Note: the PDK is modified. The flow below ran on IHP SG13G2 with a modified .lib file, in which the cells' delays, pin capacitances and power were randomly rescaled. The results are therefore not those of the original IHP SG13G2. The other PDK files (.lef, .gds, wire RC) are unchanged.

===== src/rtl/mac_dot_sequencer_if.sv =====
// Bundle of command, operand-memory, MAC and result signals for the dot-product sequencer.
// The slave modport is the sequencer's view; master is the surrounding host/memory/MAC side.
interface mac_dot_sequencer_if #(
    parameter int DATA_WIDTH = 16,
    parameter int ADDR_WIDTH = 8,
    parameter int ACC_WIDTH  = 40
);
    logic                  cmd_valid;
    logic                  cmd_ready;
    logic [ADDR_WIDTH-1:0] cmd_base_a;
    logic [ADDR_WIDTH-1:0] cmd_base_b;
    logic [ADDR_WIDTH:0]   cmd_len;

    logic                  mem_rd_en;
    logic [ADDR_WIDTH-1:0] mem_addr_a;
    logic [ADDR_WIDTH-1:0] mem_addr_b;
    logic [DATA_WIDTH-1:0] mem_rdata_a;
    logic [DATA_WIDTH-1:0] mem_rdata_b;

    logic                  mac_start;
    logic                  mac_clr_acc;
    logic [DATA_WIDTH-1:0] mac_a;
    logic [DATA_WIDTH-1:0] mac_b;
    logic                  mac_ready;
    logic [ACC_WIDTH-1:0]  mac_acc;

    logic                  res_valid;
    logic                  res_ready;
    logic [ACC_WIDTH-1:0]  res_data;
    logic                  res_err;

    modport slave (
        input  cmd_valid, cmd_base_a, cmd_base_b, cmd_len,
        output cmd_ready,
        output mem_rd_en, mem_addr_a, mem_addr_b,
        input  mem_rdata_a, mem_rdata_b,
        output mac_start, mac_clr_acc, mac_a, mac_b,
        input  mac_ready, mac_acc,
        output res_valid, res_data, res_err,
        input  res_ready
    );

    modport master (
        output cmd_valid, cmd_base_a, cmd_base_b, cmd_len,
        input  cmd_ready,
        input  mem_rd_en, mem_addr_a, mem_addr_b,
        output mem_rdata_a, mem_rdata_b,
        input  mac_start, mac_clr_acc, mac_a, mac_b,
        output mac_ready, mac_acc,
        input  res_valid, res_data, res_err,
        output res_ready
    );
endinterface


===== src/rtl/mac_dot_sequencer.sv =====
// Command-driven controller: one signed dot product per command on an external MAC unit,
// operands fetched from a dual-read memory, result returned on a valid/ready port.
module mac_dot_sequencer #(
    parameter int DATA_WIDTH     = 16,
    parameter int ADDR_WIDTH     = 8,
    parameter int ACC_WIDTH      = 40,
    parameter int TIMEOUT_CYCLES = 64
) (
    input  logic clk,
    input  logic rst_n,
    input  logic abort,
    output logic busy,
    mac_dot_sequencer_if.slave bus
);
    localparam int TW = $clog2(TIMEOUT_CYCLES + 1);

    typedef enum logic [2:0] {
        S_IDLE,
        S_CLEAR,
        S_FETCH,
        S_CAPTURE,
        S_ISSUE,
        S_WAIT,
        S_SETTLE,
        S_RESULT
    } state_t;

    state_t                state_q, state_d;
    logic [ADDR_WIDTH-1:0] base_a_q, base_a_d;
    logic [ADDR_WIDTH-1:0] base_b_q, base_b_d;
    logic [ADDR_WIDTH:0]   len_q, len_d;
    logic [ADDR_WIDTH:0]   idx_q, idx_d;
    logic [DATA_WIDTH-1:0] mac_a_q, mac_a_d;
    logic [DATA_WIDTH-1:0] mac_b_q, mac_b_d;
    logic [TW-1:0]         tmo_q, tmo_d;
    logic                  err_q, err_d;
    logic [ACC_WIDTH-1:0]  res_data_q, res_data_d;

    logic [ADDR_WIDTH:0]   idx_inc;
    logic [TW-1:0]         tmo_inc;

    assign idx_inc = idx_q + (ADDR_WIDTH + 1)'(1);
    assign tmo_inc = tmo_q + TW'(1);

    always_comb begin
        state_d    = state_q;
        base_a_d   = base_a_q;
        base_b_d   = base_b_q;
        len_d      = len_q;
        idx_d      = idx_q;
        mac_a_d    = mac_a_q;
        mac_b_d    = mac_b_q;
        tmo_d      = tmo_q;
        err_d      = err_q;
        res_data_d = res_data_q;

        unique case (state_q)
            S_IDLE: begin
                if (bus.cmd_valid) begin
                    base_a_d = bus.cmd_base_a;
                    base_b_d = bus.cmd_base_b;
                    len_d    = bus.cmd_len;
                    idx_d    = '0;
                    err_d    = 1'b0;
                    state_d  = S_CLEAR;
                end
            end
            S_CLEAR: begin
                state_d = (len_q == '0) ? S_SETTLE : S_FETCH;
            end
            S_FETCH: begin
                state_d = S_CAPTURE;
            end
            S_CAPTURE: begin
                mac_a_d = bus.mem_rdata_a;
                mac_b_d = bus.mem_rdata_b;
                state_d = S_ISSUE;
            end
            S_ISSUE: begin
                tmo_d   = '0;
                state_d = S_WAIT;
            end
            S_WAIT: begin
                // Completion wins over timeout when both land on the same cycle.
                if (bus.mac_ready) begin
                    idx_d   = idx_inc;
                    state_d = (idx_inc == len_q) ? S_SETTLE : S_FETCH;
                end else begin
                    tmo_d = tmo_inc;
                    if (tmo_inc == TW'(TIMEOUT_CYCLES)) begin
                        err_d   = 1'b1;
                        state_d = S_SETTLE;
                    end
                end
            end
            S_SETTLE: begin
                res_data_d = bus.mac_acc;
                state_d    = S_RESULT;
            end
            S_RESULT: begin
                if (bus.res_ready) begin
                    err_d   = 1'b0;
                    state_d = S_IDLE;
                end
            end
            default: begin
                state_d = S_IDLE;
            end
        endcase

        if (abort) begin
            err_d   = 1'b0;
            state_d = S_IDLE;
        end
    end

    always_ff @(posedge clk or negedge rst_n) begin
        if (!rst_n) begin
            state_q    <= S_IDLE;
            base_a_q   <= '0;
            base_b_q   <= '0;
            len_q      <= '0;
            idx_q      <= '0;
            mac_a_q    <= '0;
            mac_b_q    <= '0;
            tmo_q      <= '0;
            err_q      <= 1'b0;
            res_data_q <= '0;
        end else begin
            state_q    <= state_d;
            base_a_q   <= base_a_d;
            base_b_q   <= base_b_d;
            len_q      <= len_d;
            idx_q      <= idx_d;
            mac_a_q    <= mac_a_d;
            mac_b_q    <= mac_b_d;
            tmo_q      <= tmo_d;
            err_q      <= err_d;
            res_data_q <= res_data_d;
        end
    end

    // Address arithmetic is ADDR_WIDTH wide so a full-length vector wraps around memory.
    assign bus.mem_addr_a  = base_a_q + idx_q[ADDR_WIDTH-1:0];
    assign bus.mem_addr_b  = base_b_q + idx_q[ADDR_WIDTH-1:0];
    assign bus.mem_rd_en   = (state_q == S_FETCH);

    assign bus.cmd_ready   = (state_q == S_IDLE);
    assign busy            = (state_q != S_IDLE);

    assign bus.mac_clr_acc = (state_q == S_CLEAR);
    assign bus.mac_start   = (state_q == S_ISSUE);
    assign bus.mac_a       = mac_a_q;
    assign bus.mac_b       = mac_b_q;

    assign bus.res_valid   = (state_q == S_RESULT);
    assign bus.res_data    = res_data_q;
    assign bus.res_err     = err_q & (state_q == S_RESULT);
endmodule


===== src/flat_wrapper.sv =====
// flat-port wrapper written by rule: the top's interface ports become plain ports
module mac_dot_sequencer_flat 
#(
    parameter int DATA_WIDTH     = 16,
    parameter int ADDR_WIDTH     = 8,
    parameter int ACC_WIDTH      = 40,
    parameter int TIMEOUT_CYCLES = 64
)
  (clk, rst_n, abort, busy, bus_cmd_valid, bus_cmd_base_a, bus_cmd_base_b, bus_cmd_len, bus_cmd_ready, bus_mem_rd_en, bus_mem_addr_a, bus_mem_addr_b, bus_mem_rdata_a, bus_mem_rdata_b, bus_mac_start, bus_mac_clr_acc, bus_mac_a, bus_mac_b, bus_mac_ready, bus_mac_acc, bus_res_valid, bus_res_data, bus_res_err, bus_res_ready);
  mac_dot_sequencer_if #(.DATA_WIDTH(DATA_WIDTH), .ADDR_WIDTH(ADDR_WIDTH), .ACC_WIDTH(ACC_WIDTH)) bus_i ();
  input  logic clk;
  input  logic rst_n;
  input  logic abort;
  output logic busy;
  input wire logic [$bits(bus_i.cmd_valid)-1:0] bus_cmd_valid;
  input wire logic [$bits(bus_i.cmd_base_a)-1:0] bus_cmd_base_a;
  input wire logic [$bits(bus_i.cmd_base_b)-1:0] bus_cmd_base_b;
  input wire logic [$bits(bus_i.cmd_len)-1:0] bus_cmd_len;
  output wire logic [$bits(bus_i.cmd_ready)-1:0] bus_cmd_ready;
  output wire logic [$bits(bus_i.mem_rd_en)-1:0] bus_mem_rd_en;
  output wire logic [$bits(bus_i.mem_addr_a)-1:0] bus_mem_addr_a;
  output wire logic [$bits(bus_i.mem_addr_b)-1:0] bus_mem_addr_b;
  input wire logic [$bits(bus_i.mem_rdata_a)-1:0] bus_mem_rdata_a;
  input wire logic [$bits(bus_i.mem_rdata_b)-1:0] bus_mem_rdata_b;
  output wire logic [$bits(bus_i.mac_start)-1:0] bus_mac_start;
  output wire logic [$bits(bus_i.mac_clr_acc)-1:0] bus_mac_clr_acc;
  output wire logic [$bits(bus_i.mac_a)-1:0] bus_mac_a;
  output wire logic [$bits(bus_i.mac_b)-1:0] bus_mac_b;
  input wire logic [$bits(bus_i.mac_ready)-1:0] bus_mac_ready;
  input wire logic [$bits(bus_i.mac_acc)-1:0] bus_mac_acc;
  output wire logic [$bits(bus_i.res_valid)-1:0] bus_res_valid;
  output wire logic [$bits(bus_i.res_data)-1:0] bus_res_data;
  output wire logic [$bits(bus_i.res_err)-1:0] bus_res_err;
  input wire logic [$bits(bus_i.res_ready)-1:0] bus_res_ready;
  assign bus_i.cmd_valid = bus_cmd_valid;
  assign bus_i.cmd_base_a = bus_cmd_base_a;
  assign bus_i.cmd_base_b = bus_cmd_base_b;
  assign bus_i.cmd_len = bus_cmd_len;
  assign bus_cmd_ready = bus_i.cmd_ready;
  assign bus_mem_rd_en = bus_i.mem_rd_en;
  assign bus_mem_addr_a = bus_i.mem_addr_a;
  assign bus_mem_addr_b = bus_i.mem_addr_b;
  assign bus_i.mem_rdata_a = bus_mem_rdata_a;
  assign bus_i.mem_rdata_b = bus_mem_rdata_b;
  assign bus_mac_start = bus_i.mac_start;
  assign bus_mac_clr_acc = bus_i.mac_clr_acc;
  assign bus_mac_a = bus_i.mac_a;
  assign bus_mac_b = bus_i.mac_b;
  assign bus_i.mac_ready = bus_mac_ready;
  assign bus_i.mac_acc = bus_mac_acc;
  assign bus_res_valid = bus_i.res_valid;
  assign bus_res_data = bus_i.res_data;
  assign bus_res_err = bus_i.res_err;
  assign bus_i.res_ready = bus_res_ready;
  mac_dot_sequencer #(.DATA_WIDTH(DATA_WIDTH), .ADDR_WIDTH(ADDR_WIDTH), .ACC_WIDTH(ACC_WIDTH), .TIMEOUT_CYCLES(TIMEOUT_CYCLES)) u_core (.clk(clk), .rst_n(rst_n), .abort(abort), .busy(busy), .bus(bus_i));
endmodule

===== config.mk =====
export PLATFORM = ihp-sg13g2
export DESIGN_NAME = mac_dot_sequencer_flat
export DESIGN_NICKNAME = d
export VERILOG_FILES = /design/src/rtl/mac_dot_sequencer_if.sv /design/src/rtl/mac_dot_sequencer.sv /design/src/flat_wrapper.sv
export SDC_FILE = /design/constraint.sdc
export NUM_CORES = 1
export LEC_CHECK = 0
export BUFFER_PORTS_ARGS = -buffer_cell sg13g2_buf_2
export CAP_MARGIN = 15
export CORE_MARGIN = 20
export CORE_UTILIZATION = 25
export DETAILED_ROUTE_END_ITERATION = 7
export GPL_ROUTABILITY_DRIVEN = 0
export LIB_FILES = /design/modified/sg13g2_stdcell_typ_1p20V_25C.lib
export MAX_ROUTING_LAYER = Metal4
export PLACE_DENSITY = 0.46
export SYNTH_ARGS = -nofsm -noshare
export SYNTH_HDL_FRONTEND = slang
export SYNTH_SLANG_ARGS = --single-unit

===== constraint.sdc =====
create_clock -name clk -period 1.46 [get_ports clk]
set_clock_uncertainty 0.2 [all_clocks]
set_input_delay 0.365 -clock clk [delete_from_list [all_inputs] [get_ports clk]]
set_output_delay 0.365 -clock clk [all_outputs]
set_load 0.005 [all_outputs]

===== ihp-sg13g2_excerpts/config.mk =====
# Some lines of ihp-sg13g2/config.mk
# The design's config.mk overrides what is set with ?=.
export DONT_USE_CELLS += \
sg13g2_lgcp_1 \
sg13g2_sighold \
sg13g2_slgcp_1 \
sg13g2_dfrbp_2
export IO_PLACER_V ?= Metal2
export IO_PLACER_H ?= Metal3
export MIN_ROUTING_LAYER    ?= Metal2
export MAX_ROUTING_LAYER    ?= Metal5

===== ihp-sg13g2_excerpts/tech.lef =====
# Some lines of ihp-sg13g2/lef/sg13g2_tech.lef
LAYER Metal2
  TYPE ROUTING ;
  DIRECTION VERTICAL ;
  PITCH 0.48 ;
  WIDTH 0.20 ;
END Metal2
LAYER Metal3
  TYPE ROUTING ;
  DIRECTION HORIZONTAL ;
  PITCH 0.42 ;
  WIDTH 0.20 ;
END Metal3
LAYER Metal4
  TYPE ROUTING ;
  DIRECTION VERTICAL ;
  PITCH 0.48 ;
  WIDTH 0.20 ;
END Metal4
LAYER Metal5
  TYPE ROUTING ;
  DIRECTION HORIZONTAL ;
  PITCH 0.42 ;
  WIDTH 0.20 ;
END Metal5
# Some lines of ihp-sg13g2/lef/sg13g2_stdcell.lef
SITE CoreSite
  CLASS CORE ;
  SIZE 0.48 BY 3.78 ;
END CoreSite

===== ihp-sg13g2_excerpts/setRC.tcl =====
# Some lines of ihp-sg13g2/setRC.tcl
# Resistance in kohm and capacitance in pF, per um of wire. Final timing uses extracted values instead.
set_layer_rc -layer Metal2 -resistance 2.53519E-03 -capacitance 1.69121E-04
set_layer_rc -layer Metal3 -resistance 1.54329E-03 -capacitance 1.82832E-04
set_layer_rc -layer Metal4 -resistance 6.31424E-04 -capacitance 1.66454E-04
set_layer_rc -layer Metal5 -resistance 6.84051E-04 -capacitance 8.57431E-05
set_wire_rc -signal -resistance 2.07259E-03 -capacitance 1.73072E-04
set_wire_rc -clock -resistance 2.48603E-03 -capacitance 1.44812E-04

===== ihp-sg13g2_excerpts/modified/cells.lib =====
/* Modified .lib (not the original IHP SG13G2 values) */
/* An excerpt, not the whole library; the values are the modified ones that the flow read. It holds,
   for a selection of cell families, the type with the most instances after synthesis of the first
   run. It also covers part of the worst setup path after layout of the first run. Delay tables are
   given for some arcs of that path, cut to the rows and columns near its slews and loads. Of an
   arc's conditions, only those that set its delay on the path are kept. Further tables are
   examples, with their first few index points only. Other cells, attributes and tables are omitted.
   */
/* /design/modified/sg13g2_stdcell_typ_1p20V_25C.lib (modified) */
library (sg13g2_stdcell_typ_1p20V_25C) {
  delay_model : table_lookup;
  capacitive_load_unit (1,pf);
  leakage_power_unit : "1pW";
  time_unit : "1ns";
  voltage_unit : "1V";
  input_threshold_pct_fall : 50;
  input_threshold_pct_rise : 50;
  nom_voltage : 1.2;
  output_threshold_pct_fall : 50;
  output_threshold_pct_rise : 50;
  slew_lower_threshold_pct_fall : 20;
  slew_lower_threshold_pct_rise : 20;
  slew_upper_threshold_pct_fall : 80;
  slew_upper_threshold_pct_rise : 80;
  power_lut_template (POWER_7x7ds1) {
    variable_1 : input_transition_time;
    variable_2 : total_output_net_capacitance;
  }
  lu_table_template (TIMING_DELAY_7x7ds1) {
    variable_1 : input_net_transition;
    variable_2 : total_output_net_capacitance;
  }
  power_lut_template (passive_POWER_7x1ds1) {
    variable_1 : input_transition_time;
  }
  cell (sg13g2_a21oi_1) {
    area : 9.072;
    cell_leakage_power : 128.214;
    pin (Y) {
      direction : "output";
      function : "!((A1*A2)+B1)";
      timing () {
        related_pin : "A1";
        timing_sense : negative_unate;
        timing_type : combinational;
        cell_rise (TIMING_DELAY_7x7ds1) {
          index_1 ("0.0186, 0.0966");
          index_2 ("0.001, 0.0234, 0.039");
          values ( \
            "0.0375282, 0.142962, 0.214989", \
            "0.0581182, 0.16893, 0.241295" \
          );
        }
      }
    }
    pin (A1) {
      direction : "input";
      capacitance : 0.00274267;
    }
    pin (A2) {
      direction : "input";
      capacitance : 0.00277504;
    }
    pin (B1) {
      direction : "input";
      capacitance : 0.00261924;
    }
  }
  cell (sg13g2_and2_1) {
    area : 9.072;
    cell_leakage_power : 137.61;
    pin (X) {
      direction : "output";
      function : "(A*B)";
      timing () {
        related_pin : "A";
        timing_sense : positive_unate;
        timing_type : combinational;
        cell_rise (TIMING_DELAY_7x7ds1) {
          index_1 ("0.0186, 0.0966, 0.174");
          index_2 ("0.001, 0.0234, 0.039");
          values ( \
            "0.0377896, 0.0769967, 0.101907", \
            "0.0561377, 0.0958996, 0.120767", \
            "0.0681783, 0.108411, 0.133407" \
          );
        }
      }
    }
    pin (A) {
      direction : "input";
      capacitance : 0.00172894;
    }
    pin (B) {
      direction : "input";
      capacitance : 0.00172456;
    }
  }
  cell (sg13g2_buf_1) {
    area : 7.2576;
    cell_leakage_power : 66.1902;
    pin (X) {
      direction : "output";
      function : "A";
    }
    pin (A) {
      direction : "input";
      capacitance : 0.00217285;
    }
  }
  cell (sg13g2_buf_2) {
    area : 9.072;
    pin (X) {
      direction : "output";
      function : "A";
      timing () {
        related_pin : "A";
        timing_sense : positive_unate;
        timing_type : combinational;
        cell_fall (TIMING_DELAY_7x7ds1) {
          index_1 ("0.0186, 0.0966");
          index_2 ("0.001, 0.0468");
          values ( \
            "0.0335762, 0.0674124", \
            "0.0535308, 0.088082" \
          );
        }
      }
    }
    pin (A) {
      direction : "input";
      capacitance : 0.00251449;
    }
  }
  cell (sg13g2_dfrbpq_1) {
    area : 48.9888;
    cell_leakage_power : 418.623;
    pin (Q) {
      direction : "output";
      function : "IQ";
    }
    pin (CLK) {
      direction : "input";
      capacitance : 0.00246502;
      internal_power () {
        rise_power (passive_POWER_7x1ds1) {
          index_1 ("0.0186, 0.0966, 0.174");
          values ( \
            "0.01889, 0.0182295, 0.0182746" \
          );
        }
      }
    }
    pin (D) {
      direction : "input";
      capacitance : 0.00126346;
    }
    pin (RESET_B) {
      direction : "input";
      capacitance : 0.00452713;
    }
    ff (IQ,IQN) {
      clear : "RESET_B'";
      clocked_on : "CLK";
      next_state : "D";
    }
  }
  cell (sg13g2_dfrbpq_2) {
    area : 50.8032;
    pin (Q) {
      direction : "output";
      function : "IQ";
      timing () {
        related_pin : "CLK";
        timing_sense : non_unate;
        timing_type : rising_edge;
        cell_fall (TIMING_DELAY_7x7ds1) {
          index_1 ("0.0186, 0.0966");
          index_2 ("0.001, 0.0468");
          values ( \
            "0.0984096, 0.13521", \
            "0.12058, 0.157338" \
          );
        }
      }
    }
    pin (CLK) {
      direction : "input";
      capacitance : 0.00247336;
    }
    pin (D) {
      direction : "input";
      capacitance : 0.00126672;
    }
    pin (RESET_B) {
      direction : "input";
      capacitance : 0.00456634;
    }
    ff (IQ,IQN) {
      clear : "RESET_B'";
      clocked_on : "CLK";
      next_state : "D";
    }
  }
  cell (sg13g2_inv_1) {
    area : 5.4432;
    cell_leakage_power : 61.7431;
    pin (Y) {
      direction : "output";
      function : "!(A)";
      timing () {
        related_pin : "A";
        timing_sense : negative_unate;
        timing_type : combinational;
        cell_rise (TIMING_DELAY_7x7ds1) {
          index_1 ("0.0186, 0.0966, 0.174");
          index_2 ("0.001, 0.0234");
          values ( \
            "0.0193308, 0.0798031", \
            "0.0374434, 0.119736", \
            "0.0464917, 0.151368" \
          );
        }
      }
    }
    pin (A) {
      direction : "input";
      capacitance : 0.00206456;
    }
  }
  cell (sg13g2_mux2_1) {
    area : 18.144;
    cell_leakage_power : 130.56;
    pin (X) {
      direction : "output";
      function : "(!S*A0)+(S*A1)";
      timing () {
        related_pin : "A0";
        timing_sense : positive_unate;
        timing_type : combinational;
        cell_rise (TIMING_DELAY_7x7ds1) {
          index_1 ("0.0186, 0.0966");
          index_2 ("0.001, 0.0234");
          values ( \
            "0.0676534, 0.128128", \
            "0.0980647, 0.158824" \
          );
        }
      }
      internal_power () {
        related_pin : "S";
        rise_power (POWER_7x7ds1) {
          index_1 ("0.0186, 0.0966, 0.174");
          index_2 ("0.001, 0.0234, 0.039");
          values ( \
            "0.0119813, 0.0124837, 0.01252", \
            "0.0118608, 0.0123377, 0.0124148", \
            "0.0118196, 0.012203, 0.0122844" \
          );
        }
      }
    }
    pin (A0) {
      direction : "input";
      capacitance : 0.002002;
    }
    pin (A1) {
      direction : "input";
      capacitance : 0.00207692;
    }
    pin (S) {
      direction : "input";
      capacitance : 0.00363622;
    }
  }
  cell (sg13g2_nand2_1) {
    area : 7.2576;
    cell_leakage_power : 43.8726;
    pin (Y) {
      direction : "output";
      function : "!(A*B)";
    }
    pin (A) {
      direction : "input";
      capacitance : 0.00196243;
    }
    pin (B) {
      direction : "input";
      capacitance : 0.00202512;
    }
  }
  cell (sg13g2_nand4_1) {
    area : 10.8864;
    pin (Y) {
      direction : "output";
      function : "!(A*B*C*D)";
      timing () {
        related_pin : "A";
        timing_sense : negative_unate;
        timing_type : combinational;
        cell_rise (TIMING_DELAY_7x7ds1) {
          index_1 ("0.0186, 0.0966");
          index_2 ("0.001, 0.0234");
          values ( \
            "0.0179879, 0.0598966", \
            "0.0346667, 0.0884387" \
          );
        }
      }
      timing () {
        related_pin : "B";
        timing_sense : negative_unate;
        timing_type : combinational;
        cell_rise (TIMING_DELAY_7x7ds1) {
          index_1 ("0.0186, 0.0966");
          index_2 ("0.001, 0.0234");
          values ( \
            "0.0206206, 0.0624734", \
            "0.0395254, 0.0911935" \
          );
        }
      }
    }
    pin (A) {
      direction : "input";
      capacitance : 0.0019523;
    }
    pin (B) {
      direction : "input";
      capacitance : 0.00204703;
    }
    pin (C) {
      direction : "input";
      capacitance : 0.00205977;
    }
    pin (D) {
      direction : "input";
      capacitance : 0.00203955;
    }
  }
  cell (sg13g2_nor2_1) {
    area : 7.2576;
    cell_leakage_power : 63.8511;
    pin (Y) {
      direction : "output";
      function : "!(A+B)";
    }
    pin (A) {
      direction : "input";
      capacitance : 0.00252376;
    }
    pin (B) {
      direction : "input";
      capacitance : 0.00242282;
    }
  }
  cell (sg13g2_nor3_2) {
    area : 16.3296;
    pin (Y) {
      direction : "output";
      function : "!(A+B+C)";
      timing () {
        related_pin : "B";
        timing_sense : negative_unate;
        timing_type : combinational;
        cell_rise (TIMING_DELAY_7x7ds1) {
          index_1 ("0.0186, 0.0966");
          index_2 ("0.001, 0.0468, 0.078");
          values ( \
            "0.0536989, 0.223598, 0.337515", \
            "0.0740722, 0.247745, 0.362112" \
          );
        }
      }
    }
    pin (A) {
      direction : "input";
      capacitance : 0.00478054;
    }
    pin (B) {
      direction : "input";
      capacitance : 0.00477399;
    }
    pin (C) {
      direction : "input";
      capacitance : 0.00462464;
    }
  }
  cell (sg13g2_o21ai_1) {
    area : 9.072;
    cell_leakage_power : 102.578;
    pin (Y) {
      direction : "output";
      function : "!((A1+A2)*B1)";
      timing () {
        related_pin : "A2";
        timing_sense : negative_unate;
        timing_type : combinational;
        cell_fall (TIMING_DELAY_7x7ds1) {
          index_1 ("0.0186, 0.0966, 0.174");
          index_2 ("0.001, 0.0234");
          values ( \
            "0.0310647, 0.105602", \
            "0.0494268, 0.133305", \
            "0.0594643, 0.156145" \
          );
        }
      }
    }
    pin (A1) {
      direction : "input";
      capacitance : 0.00343898;
    }
    pin (A2) {
      direction : "input";
      capacitance : 0.00340741;
    }
    pin (B1) {
      direction : "input";
      capacitance : 0.00327382;
    }
  }
  cell (sg13g2_or2_1) {
    area : 9.072;
    cell_leakage_power : 124.087;
    pin (X) {
      direction : "output";
      function : "(A+B)";
      timing () {
        related_pin : "A";
        timing_sense : positive_unate;
        timing_type : combinational;
        cell_rise (TIMING_DELAY_7x7ds1) {
          index_1 ("0.0186, 0.0966");
          index_2 ("0.001, 0.0234, 0.039");
          values ( \
            "0.0428387, 0.0929792, 0.125988", \
            "0.0710831, 0.121621, 0.154671" \
          );
        }
      }
    }
    pin (A) {
      direction : "input";
      capacitance : 0.00232062;
    }
    pin (B) {
      direction : "input";
      capacitance : 0.00215929;
    }
  }
  cell (sg13g2_xnor2_1) {
    area : 14.5152;
    cell_leakage_power : 111.017;
    pin (Y) {
      direction : "output";
      function : "!(A^B)";
      timing () {
        related_pin : "B";
        timing_sense : positive_unate;
        timing_type : combinational;
        when : "A";
        cell_fall (TIMING_DELAY_7x7ds1) {
          index_1 ("0.0186, 0.0966, 0.174");
          index_2 ("0.001, 0.0234, 0.039");
          values ( \
            "0.0402863, 0.0913864, 0.127015", \
            "0.0582165, 0.110668, 0.146419", \
            "0.0698589, 0.122958, 0.158697" \
          );
        }
      }
      internal_power () {
        related_pin : "B";
        rise_power (POWER_7x7ds1) {
          index_1 ("0.0186, 0.0966");
          index_2 ("0.001, 0.0234, 0.039");
          values ( \
            "0.0140797, 0.0140212, 0.0137018", \
            "0.0134829, 0.013762, 0.0136942" \
          );
        }
      }
    }
    pin (A) {
      direction : "input";
      capacitance : 0.00556557;
    }
    pin (B) {
      direction : "input";
      capacitance : 0.00503743;
    }
  }
}

# results with the modified .lib
* Use of the excerpt's cells after synthesis of the first run
** Instances and area
- dfrbpq_1 :: number 117, total area 5731.7 um^2
- mux2_1 :: number 102, total area 1850.7 um^2
- o21ai_1 :: number 38, total area 344.7 um^2
- buf_1 :: number 29, total area 210.5 um^2
- xnor2_1 :: number 28, total area 406.4 um^2
- nand2_1 :: number 28, total area 203.2 um^2
- nor2_1 :: number 23, total area 166.9 um^2
- a21oi_1 :: number 16, total area 145.2 um^2
- nand4_1 :: number 14, total area 152.4 um^2
- and2_1 :: number 10, total area 90.7 um^2
- inv_1 :: number 10, total area 54.4 um^2
- buf_2 :: number 5, total area 45.4 um^2
- nor3_2 :: number 3, total area 49.0 um^2
- or2_1 :: number 2, total area 18.1 um^2
- other types (17) :: number 79, total area 918.0 um^2
- all cells :: number 504, total area 10387.4 um^2

* Slew, load and delay along the final worst setup path of the first run
With extracted wires. A load is pins plus wire; the timer also models wire resistance, so a delay can differ from the table's value at that load.
** Launch
- Path type :: register -> output
- Launch clock arrival :: 0.1732 ns
** Arc by arc
- dfrbpq_2 :: pins CLK -> Q, edge in and out rise -> fall, wire delay to the input 0.0000 ns, input slew 0.0126 ns, fanout 4, load 0.0234 pF, arc delay 0.1146 ns
- buf_8 :: pins A -> X, edge in and out fall -> fall, wire delay to the input 0.0002 ns, input slew 0.0286 ns, fanout 3, load 0.0098 pF, arc delay 0.0390 ns
- nand4_1 :: pins A -> Y, edge in and out fall -> rise, wire delay to the input 0.0000 ns, input slew 0.0108 ns, fanout 1, load 0.0059 pF, arc delay 0.0252 ns
- nand4_1 :: pins D -> Y, edge in and out rise -> fall, wire delay to the input 0.0001 ns, input slew 0.0346 ns, fanout 1, load 0.0038 pF, arc delay 0.0727 ns
- buf_2 :: pins A -> X, edge in and out fall -> fall, wire delay to the input 0.0000 ns, input slew 0.0524 ns, fanout 2, load 0.0101 pF, arc delay 0.0490 ns
- nor3_2 :: pins B -> Y, edge in and out fall -> rise, wire delay to the input 0.0002 ns, input slew 0.0159 ns, fanout 2, load 0.0135 pF, arc delay 0.0993 ns
- buf_2 :: pins A -> X, edge in and out rise -> rise, wire delay to the input 0.0002 ns, input slew 0.0956 ns, fanout 3, load 0.0139 pF, arc delay 0.0622 ns
- o21ai_1 :: pins A2 -> Y, edge in and out rise -> fall, wire delay to the input 0.0001 ns, input slew 0.0227 ns, fanout 1, load 0.0030 pF, arc delay 0.0387 ns
- nand4_1 :: pins B -> Y, edge in and out fall -> rise, wire delay to the input 0.0000 ns, input slew 0.0371 ns, fanout 1, load 0.0036 pF, arc delay 0.0301 ns
- nand4_1 :: pins D -> Y, edge in and out rise -> fall, wire delay to the input 0.0000 ns, input slew 0.0290 ns, fanout 1, load 0.0073 pF, arc delay 0.0902 ns
- xnor2_1 :: pins B -> Y, edge in and out fall -> fall, wire delay to the input 0.0001 ns, input slew 0.0753 ns, fanout 1, load 0.0067 pF, arc delay 0.0665 ns
- buf_2 :: pins A -> X, edge in and out fall -> fall, wire delay to the input 0.0001 ns, input slew 0.0332 ns, fanout 1, load 0.0080 pF, arc delay 0.0425 ns
** End of the path
- Arrival :: 0.9043 ns
- Data required time :: 0.8950 ns
- Setup slack :: -0.0093 ns

# results with the modified .lib
==> results of run 1 <==
==> routing by layer <==
metal / part of all wire / track usage / vias up
Metal1: - / - / 2406
Metal2: 0.48 / 0.126 / 2196
Metal3: 0.51 / 0.100 / 64
Metal4: 0.010 / 0 / 0
Metal5: 0 / - / -
==> power groups by stage <==
stage | logic (mW) | clock network, mW | registers, mW
after floorplan | 2.57 | 0 | 11.2
after global placement | 4.42 | 0 | 11.4
after detailed placement | 4.40 | 0 | 11.4
after CTS | 4.51 | 6.31 | 11.4
after global routing | 4.82 | 6.49 | 11.5
final | 4.46 | 6.24 | 11.4
==> state kept, by name, indices dropped and copies added (netlist names) <==
| name | cells |
|---|---|
| u_core.bus.mac_a | 16 |
| u_core.bus.mac_b | 16 |
| u_core.err_q | 1 |
| u_core.tmo_q | 7 |
| u_core.base_b_q | 8 |
| u_core.state_q | 3 |
| u_core.idx_q | 9 |
| u_core.bus.res_data | 40 |
| u_core.base_a_q | 8 |
| u_core.len_q | 9 |
==> worst max-delay path by stage <==
stage                        endpoint  slack, ns  depth (start not counted)
global route        bus_mem_addr_a[7]      -0.06                         10
global placement    bus_mem_addr_a[6]       0.03                          9
finish              bus_mem_addr_a[7]     -0.009                         11
floorplan           bus_mem_addr_a[6]       0.21                          8
detailed placement  bus_mem_addr_a[6]     -0.005                          9
CTS                 bus_mem_addr_a[7]      -0.02                         11
==> cells in the final DEF (no fill, tap or decap) <==
master         count
nor2b_1            4
and2_1            10
inv_2              3
xor2_1            13
buf_8             34
nand4_1           14
xnor2_1           28
nor2_1            23
nor3_2             3
nand3_1           13
a21oi_1           15
or3_1              1
a22oi_1            1
buf_4              1
inv_1             10
or2_1              2
o21ai_1           38
nand2_2            1
nor3_1            11
a21o_1             6
dlygate4sd3_1      6
dfrbpq_1         114
buf_16            16
buf_1             55
dfrbpq_2           3
a21oi_2            3
nor2_2             2
a221oi_1           2
nor4_1             5
mux2_1           102
and3_1             3
nand3b_1           1
buf_2            217
nand2_1           27
nand2b_1           6
==> worst reg2reg max path: stages (launching register included) <==
cell,delay (ns)
dfrbpq_2,0.12
buf_8,0.04
buf_1,0.05
buf_1,0.07
nand3_1,0.11
nor3_2,0.18
mux2_1,0.17
nand2_1,0.03
o21ai_1,0.04
o21ai_1,0.08
o21ai_1,0.05
==> metrics by stage <==
step                hold WS (ns)  utilization
CTS                      0.00157        0.343
finish                  -0.00114        0.344
floorplan                -0.0371            -
global route              0.0115        0.344
detailed placement       -0.0225        0.299
global placement         -0.0207        0.299
==> area by class of cell <==
type	count	area (µm²)	area share
clock buffers	60	1600	0.114
inverters	13	76.2	0.00543
multi-input cells	334	4220	0.300
flip-flops and latches	117	5740	0.409
repair buffers	269	2400	0.171
==> timing repair <==
item | 4_1_cts | 5_1_grt
endpoints found under the hold margin | 4 | 0
resized for setup | 8 | 3
hold buffers | 6 | 0
setup buffers | 11 | 3
pin swaps | 15 | 13
endpoints found under the setup margin | 6 | 5
==> logic make-up after synthesis <==
family / count (synthesis) / synth area share
compound gates: 65 / 0.0611
mux: 102 / 0.178
xor+xnor: 41 / 0.0573
buf+inv: 53 / 0.0430
flops: 117 / 0.552
simple gates: 126 / 0.109
==> impl_results.md, run 1 <==
* Status: finished with violations
* Violated checks: negative hold slack, max-fanout violations, negative setup slack
* Worst hold margin at -0.00114 ns
* Top FF cell, synth: dfrbpq_1
* Most used cell along the critical path: nand4_1
* Vias in the first global route at 5177
* Metal2 WL at 12300 µm
* Die W at 244 µm
* Total Neg Setup Slack at -0.00930 ns
* Antenna viol nets, final at 0
* Comb power frac at 0.202
* DR iter-0 viols at 149
* Hold endpoint: u_core.err_q
* Ratio of cells with drive above 1 in the final layout at 0.357
* CTS buffer count at 49
* Yosys warns at 1
* Synth area leaders: dfrbpq_1, mux2_1, xnor2_1, o21ai_1, buf_1
* R2r worst-path depth at 10
* Fmax at 681 MHz
* Max IR drop VDD at 0.0136 V
* Worst Path Buf+Inv at 4
* Design Power at 22.1 mW
* Clock network fraction of design power at 0.283
* Die Area at 59500 µm²
* Post-Place Cells at 713
* Worst Path Required at 0.89 ns
* Max-fanout violation count at 1
* Worst Min Path Start: u_core.err_q
* Post-synth top area cell: dfrbpq_1
* Drt total wl at 25700 µm
* Yosys top cell area share at 0.552
* Setup crit start: u_core.idx_q[0]
* Cells after synthesis at 504
* Diodes inserted at 0
* Largest stage delay, worst path at 0.11 ns
* Final setup vio count at 1
* Final Cycle Share at 1.01
* Non-filler cells, final at 793
* Residual DRC at 0
* Number of port buffers at 197
* Vias after detailed routing at 4666
* Leakage power at 1450 nW
* Final WS setup at -0.00930 ns
* Max H-tree Level at 5
* Root buf cell: buf_8
* Fillers at 2585
* Initial antenna violation count at 0
* Net Sw Frac at 0.150
* Sw Pwr at 3.31 mW
* Core area at 40800 µm²
* Pre-antenna DRT Iters at 4
* Routed len/inst at 32.4 µm
* Synthesis-to-finish area growth at 35.2%
* Crit path kind: register to output port
* Effective utilization at floorplan at 0.255
* Gr usage total at 0.0773
* Final #Nets at 887
* Synth Register Bits at 117
* Placement Setup Slack at -0.00481 ns
* Placed Area at 12200 µm²
* P_int at 18.8 mW
* Crit end category: output port
* WP data arrival at 0.90 ns
* Count of maximum capacitance violations at 0
* Worst-margin pin slew at 0.257 ns
* Routed wl Metal4 at 263 µm
* CP delay by family, top: simple AND/OR/NAND/NOR gates
* Most frequent cell after synthesis: dfrbpq_1
* Worst R2R Setup Slack at 0.25 ns
* Max Buffers Root-to-Sink at 3
* Tap Count at 0
* R2R Path Start: u_core.idx_q[0]
* Drt via density at 5.88
* RSZ-0062 raised after global routing: yes
* Top cells by count, synth: dfrbpq_1, mux2_1, o21ai_1
* Crit path cell chain: buf_8, nand4_1, nand4_1, buf_2, nor3_2, buf_2, o21ai_1, nand4_1, nand4_1, xnor2_1, buf_2
* Total grt overflow at 0
* Final Critical Period at 1.47 ns
* Metal3 wire len at 13100 µm
* Sequential fraction of the synthesis area at 0.552
* Hold Path Cell Cnt at 2
* Worst rel slew slack at 0.897
* Pwr/cell area at 1570 nW/µm²
* # clock sinks at 117
* Mapped cell area at 10400 µm²
* Worst min-delay path category: register to register
* Post-detail-place hpwl at 19900 µm
* Post-route cell area at 14000 µm²
* Post-Syn Area per Cell at 20.6 µm²
* Critical path peak fanout at 4
* Chip Height at 244 µm
* Startpoint Class: register
* Syn_nets at 607
* I/O Pins at 198
* Fin. max-slew vios at 0
* Num rows at 53
* Reg2reg end: u_core.state_q[2]
* Worst-path clk slew at 0.01 ns
* Post-synth cell types at 31
* TritonCTS clock tree: done
* Largest net degree at the start of global routing at 17
* Reg power frac at 0.516
* Clk Latency, worst-skew pair at 0.18 ns
* Worst path slowest cell: dfrbpq_2
* First-pass GRT wire length at 37800 µm
* Fin. Hold Viols at 1
Power figures use the tool's default switching activity.
==> run 2, diff against run 1 <==
Settings changed: CORE_ASPECT_RATIO set to 1.1.
# results with the modified .lib
==> impl_results.md, run 2 (synthesis results as in run 1) <==
* Final WS setup at -0.000324 ns (+0.00897 ns)
* Crit path kind: register to output port
* Routed len/inst at 30.6 µm (-5.4%)
* Diodes inserted at 0 (unchanged)
* Final Critical Period at 1.46 ns (-0.00897 ns)
* # clock sinks at 117 (unchanged)
* Post-route cell area at 14200 µm² (+1.3%)
* Effective utilization at floorplan at 0.258 (+0.00289)
* Root buf cell: buf_8
* WP data arrival at 0.90 ns (about the same)
* Worst Path Required at 0.89 ns (about the same)
* Total grt overflow at 0 (unchanged)
* GR Util Metal3 at 0.0879 (-0.0121)
* Synthesis-to-finish area growth at 36.9%
* Number of port buffers at 197 (unchanged)
* Core area at 40300 µm² (-1.1%)
* Pre-antenna DRT Iters at 4 (unchanged)
* Count of maximum capacitance violations at 0 (unchanged)
* Die W at 234 µm (-3.9%)
* I/O Pins at 198 (unchanged)
* Critical path peak fanout at 6 (+2)
* TritonCTS clock tree: done
* Setup crit start: u_core.idx_q[2]
* Fin. max-slew vios at 0 (unchanged)
* Fmax at 685 MHz (+0.61%)
* Initial antenna violation count at 0 (unchanged)
* Gr usage total at 0.0755 (-0.00176)
* Worst-path clk slew at 0.01 ns (about the same)
* First-pass GRT wire length at 36600 µm (-3.3%)
* Crit path cell chain: buf_2, or2_1, a221oi_1, buf_2, o21ai_1, buf_2, nand4_1, nand4_1, xnor2_1, buf_2
* Status: finished with violations
* GR Metal2 Demand/Resource at 0.135 (+0.00984)
* Most frequent cells in the layout: buf_2, dfrbpq_1, mux2_1
* Most common cell after layout, fill and taps aside: buf_2
* Fillers at 2575 (-0.39%)
* Design Power at 22.0 mW (-0.17%)
* Total Neg Setup Slack at -0.000324 ns (+0.00897 ns)
* Busiest grt layer: Metal2
* RSZ-0062 raised after global routing: yes
* Crit end category: output port
* Fin. Hold Viols at 1 (unchanged)
* Vias after detailed routing at 4641 (-0.54%)
* Startpoint Class: register
* Worst rel slew slack at 0.918 (+0.0204)
* Chip Height at 254 µm (+4.1%)
* Most used cell along the critical path: buf_2
* Num rows at 55 (+3.8%)
* Residual DRC at 0 (unchanged)
* Metal4 Resource Use GR at 0 (unchanged)
* Antenna viol nets, final at 0 (unchanged)
* Worst-margin pin slew at 0.206 ns (-0.0511 ns)
* Tap Count at 0 (unchanged)
* R2R Path Start: u_core.idx_q[1]
* Post-detail-place hpwl at 19600 µm (-1.2%)
* Pwr/cell area at 1550 nW/µm² (-1.5%)
* Leakage power at 1410 nW (-2.8%)
* Max-fanout violation count at 1 (unchanged)
* Die Area at 59500 µm² (about the same)
* Worst Min Path Start: u_core.err_q
* Final #Nets at 909 (+2.5%)
* Max H-tree Level at 5 (unchanged)
* Largest net degree at the start of global routing at 17 (unchanged)
* Placed Area at 12200 µm² (+0.49%)
* Worst min-delay path category: register to register
* DR iter-0 viols at 168 (+13%)
* Max IR drop VDD at 0.0206 V (+51%)
* Largest stage delay, worst path at 0.12 ns (about the same)
* Max Buffers Root-to-Sink at 3 (unchanged)
* Final Cycle Share at 1.00 (-0.00614)
* Violated checks: negative hold slack, max-fanout violations, negative setup slack
* Worst Path Buf+Inv at 4 (unchanged)
* Drt total wl at 25000 µm (-2.8%)
* Ratio of cells with drive above 1 in the final layout at 0.355 (-0.00227)
* Drt via density at 5.69 (-3.2%)
* CP delay by family, top: buffers and inverters
* Worst path slowest cell: a221oi_1
* Worst hold margin at -0.00178 ns (-0.000638 ns)
* Clk Latency, worst-skew pair at 0.19 ns (about the same)
* CTS buffer count at 49 (unchanged)
* Final setup vio count at 1 (unchanged)
* Vias in the first global route at 5036 (-2.7%)
* Max reg flops at 40 (unchanged)
[run 2: cell types whose count changed in the layout (fill, tap and decap cells not counted)]
cell and change:
a21oi_2 +1, dfrbpq_1 -3, buf_4 -1, buf_8 +1
buf_1 +20, buf_2 +2, a21oi_1 -1, dfrbpq_2 +3
[run 2: area by class of cell]
type	instances	area [µm²]	share of cell area
repair buffers	291	2580	0.181
flip-flops and latches	117	5740	0.404
multi-input cells	334	4220	0.297
clock buffers	60	1600	0.113
inverters	13	76.2	0.00536
[run 2: layer usage]
metal	up-vias	routed length (µm)
Metal5	-	0
Metal2	2141	13400
Metal1	2456	-
Metal3	44	11400
Metal4	0	132
[run 2: per-stage QoR]
stage | utilization | cells | setup slack (ns)
after floorplan | - | 504 | 0.207
after global placement | 0.304 | 721 | 0.0875
after detailed placement | 0.304 | 721 | 0.0711
after CTS | 0.351 | 806 | -0.0274
after global routing | 0.353 | 815 | -0.0677
final | 0.353 | 815 | -0.000324
[run 2: worst paths after layout]
check                                          end  slack, ns  cells after the start
max                              bus_mem_addr_b[7]    -0.0003                     10
min                                   u_core.err_q     -0.002                      2
max reg2reg                      u_core.state_q[2]       0.32                      9
min reg2reg                           u_core.err_q     -0.002                      2
max in group asynchronous          u_core.len_q[2]       0.65                      4
min in group asynchronous  u_core.bus.res_data[27]       0.13                      1
[run 2: what timing repair did]
action,4_1_cts,5_1_grt
setup buffers,20,9
pin swaps,15,16
cloned,0,0
hold endpoints to repair,3,2
gates resized for setup,12,6
endpoints found under the setup margin,6,7
hold buffers,5,1
[run 2: worst register-to-register path, stage delays in order (launching register included)]
cell and delay, ns:
dfrbpq_2 0.12, buf_1 0.04, buf_1 0.06, nand3_1 0.10, nor3_2 0.19, mux2_1 0.17, nand2_1 0.03, o21ai_1 0.04
o21ai_1 0.08, o21ai_1 0.05
[run 2: report_power, final]
part,internal (mW),switching (mW)
Clock,4.96,1.23
Sequential,10.8,0.581
Combinational,3.08,1.41
Total,18.8,3.21
==> run 3, diff against run 2 <==
Settings changed: CORE_UTILIZATION 25 to 52, PLACE_DENSITY 0.46 to 0.83, RECOVER_POWER set to 25.
# results with the modified .lib
==> impl_results.md, run 3 (synthesis results as in run 1) <==
* Status: finished with violations
* Violated checks: max-fanout violations, negative setup slack
* Leakage power at 351 nW (-75%)
* Max IR drop VDD at 0.0179 V (-13%)
* Register area at 5740 µm² (about the same)
* Clock network fraction of design power at 0.281 (about the same)
* Critical path peak fanout at 4 (-2)
* Area occupied by multi-input gates at 4230 µm² (about the same)
* Synthesis-to-finish area growth at 35.6%
* Most frequent cells in the layout: buf_2, dfrbpq_1, mux2_1
* Antenna viol nets, final at 0 (unchanged)
* Drt via density at 6.13 (+7.6%)
* Hold Path Cell Cnt at 1 (-1)
* Clk Latency, worst-skew pair at 0.19 ns (about the same)
* Pwr/cell area at 1580 nW/µm² (+2.0%)
* Setup crit start: u_core.base_b_q[0]
* Final WS setup at -0.0468 ns (-0.0465 ns)
* Final setup vio count at 5 (+4)
* Crit path kind: register to output port
* TritonCTS clock tree: done
* Net Sw Frac at 0.157 (+0.0109)
* Vias in the first global route at 5053 (+0.34%)
* Worst rel slew slack at 0.928 (+0.0103)
* Count of maximum capacitance violations at 0 (unchanged)
* Gr usage total at 0.145 (+0.0693)
* Max Buffers Root-to-Sink at 3 (unchanged)
* Diodes inserted at 0 (unchanged)
* Startpoint Class: register
* Num rows at 38 (-31%)
* Worst-path clk slew at 0.01 ns (about the same)
* Crit end category: output port
* Ratio of cells with drive above 1 in the final layout at 0.358 (+0.00290)
* Final Cycle Share at 1.03 (+0.0318)
* Reg2reg end: u_core.state_q[2]
* Max H-tree Level at 5 (unchanged)
* End of the critical path: bus_mem_addr_b[7]
* Number of port buffers at 197 (unchanged)
* Root buf cell: buf_8
* I/O Pins at 198 (unchanged)
* Final core occ at 0.730 (+0.377)
* Routed len/inst at 32.5 µm (+6.0%)
* Pre-antenna DRT Iters at 5 (+1)
* Fin. Hold Viols at 0 (-1)
* DR iter-0 viols at 270 (+61%)
* Effective utilization at floorplan at 0.538 (+0.280)
* Worst-margin pin slew at 0.180 ns (-0.0257 ns)
* Worst min-delay path category: register to register
* First-pass GRT wire length at 38600 µm (+5.5%)
* Die Area at 32900 µm² (-45%)
* R2R Path Start: u_core.idx_q[2]
* Total grt overflow at 0 (unchanged)
* Max-fanout violation count at 1 (unchanged)
* Final #Nets at 894 (-1.7%)
* Most common cell after layout, fill and taps aside: buf_2
* Initial antenna violation count at 0 (unchanged)
* Core area at 19300 µm² (-52%)
* Residual DRC at 0 (unchanged)
* Fmax at 664 MHz (-3.1%)
* Final Critical Period at 1.51 ns (+0.0465 ns)
* WP data arrival at 0.94 ns (+0.04 ns)
* Die W at 175 µm (-25%)
* Worst hold margin at 0.00258 ns (+0.00436 ns)
* Chip Height at 188 µm (-26%)
* Vias after detailed routing at 4903 (+5.6%)
* Comb power frac at 0.206 (+0.003)
* Worst Path Required at 0.89 ns (about the same)
* Largest net degree at the start of global routing at 17 (unchanged)
* CTS buffer count at 49 (unchanged)
* Post-detail-place hpwl at 18300 µm (-6.7%)
* Fin. max-slew vios at 0 (unchanged)
* R2r worst-path depth at 8 (-1)
* RSZ-0062 raised after global routing: yes
* Max reg flops at 40 (unchanged)
* Sw Pwr at 3.49 mW (+8.7%)
* P_int at 18.8 mW (-0.22%)
* # clock sinks at 117 (unchanged)
* Worst R2R Setup Slack at 0.30 ns (-0.02 ns)
* Fillers at 788 (-69%)
* Drt total wl at 26000 µm (+4.0%)
* Tap Count at 0 (unchanged)
* Reg power frac at 0.513 (-0.003)
[run 3: cell count changes in the layout (fill, tap and decap cells not counted)]
| cell | previous run | this run |
|---|---|---|
| dfrbpq_1 | 111 | 112 |
| nand2_1 | 27 | 28 |
| dfrbpq_2 | 6 | 5 |
| a21oi_1 | 14 | 13 |
| buf_4 | 0 | 1 |
| buf_2 | 219 | 218 |
| nand2_2 | 1 | 0 |
| buf_8 | 35 | 33 |
| a21oi_2 | 4 | 5 |
| buf_1 | 75 | 62 |
[run 3: per-stage QoR]
step | TNS, ns | setup WS (ns) | power (mW) | std cells | instance area [µm²]
floorplan | 0 | 0.207 | 13.8 | 504 | 10400
finish | -0.149 | -0.0468 | 22.3 | 800 | 14100
global placement | 0 | 0.128 | 15.6 | 716 | 12200
detailed placement | 0 | 0.0844 | 15.8 | 716 | 12200
CTS | -0.177 | -0.0492 | 22.3 | 805 | 14100
global route | -0.779 | -0.175 | 22.9 | 800 | 14100
[run 3: power groups by stage]
stage / Sequential (mW) / Clock [mW] / Combinational (mW)
floorplan: 11.2 / 0 / 2.57
global placement: 11.3 / 0 / 4.32
detailed placement: 11.4 / 0 / 4.39
CTS: 11.4 / 6.26 / 4.61
global route: 11.6 / 6.45 / 4.89
finish: 11.4 / 6.26 / 4.59
[run 3: how the worst min path moves through the flow]
stage,from,endpoint,slack [ns]
after floorplan,u_core.tmo_q[5],u_core.tmo_q[5],-0.04
after global placement,u_core.tmo_q[5],u_core.tmo_q[5],-0.02
after detailed placement,u_core.tmo_q[5],u_core.tmo_q[5],-0.02
after CTS,u_core.tmo_q[1],u_core.tmo_q[1],0.005
after global routing,u_core.tmo_q[1],u_core.tmo_q[1],0.01
final,u_core.tmo_q[1],u_core.tmo_q[1],0.003
[run 3: cell type report]
class | instances | area share
Inverter | 13 | 0.00541
Sequential cell | 117 | 0.408
Timing Repair Buffer | 276 | 0.173
Multi-Input combinational cell | 334 | 0.300
Clock buffer | 60 | 0.114
[run 3: repair_timing]
item / 4_1_cts / 5_1_grt
gates resized for setup: 13 / 2
hold buffers: 6 / 0
endpoints found under the setup margin: 5 / 9
endpoints found under the hold margin: 4 / 0
pin swaps: 21 / 15
setup buffers: 24 / 2
[run 3: critical path, cell delays in order, from the launching register on]
cell      delay (ns)
dfrbpq_2        0.11
a21oi_2         0.06
o21ai_1         0.06
a221oi_1        0.13
buf_2           0.07
o21ai_1         0.05
buf_2           0.05
nand4_1         0.03
nand4_1         0.09
xnor2_1         0.06
buf_2           0.04
[run 3: metal layers]
layer	up-vias	share of wire	track usage	wire, µm
Metal1	2436	-	-	-
Metal2	2338	0.53	0.271	13700
Metal3	129	0.45	0.158	11600
Metal4	0	0.028	0.00123	724
Metal5	-	0	-	0
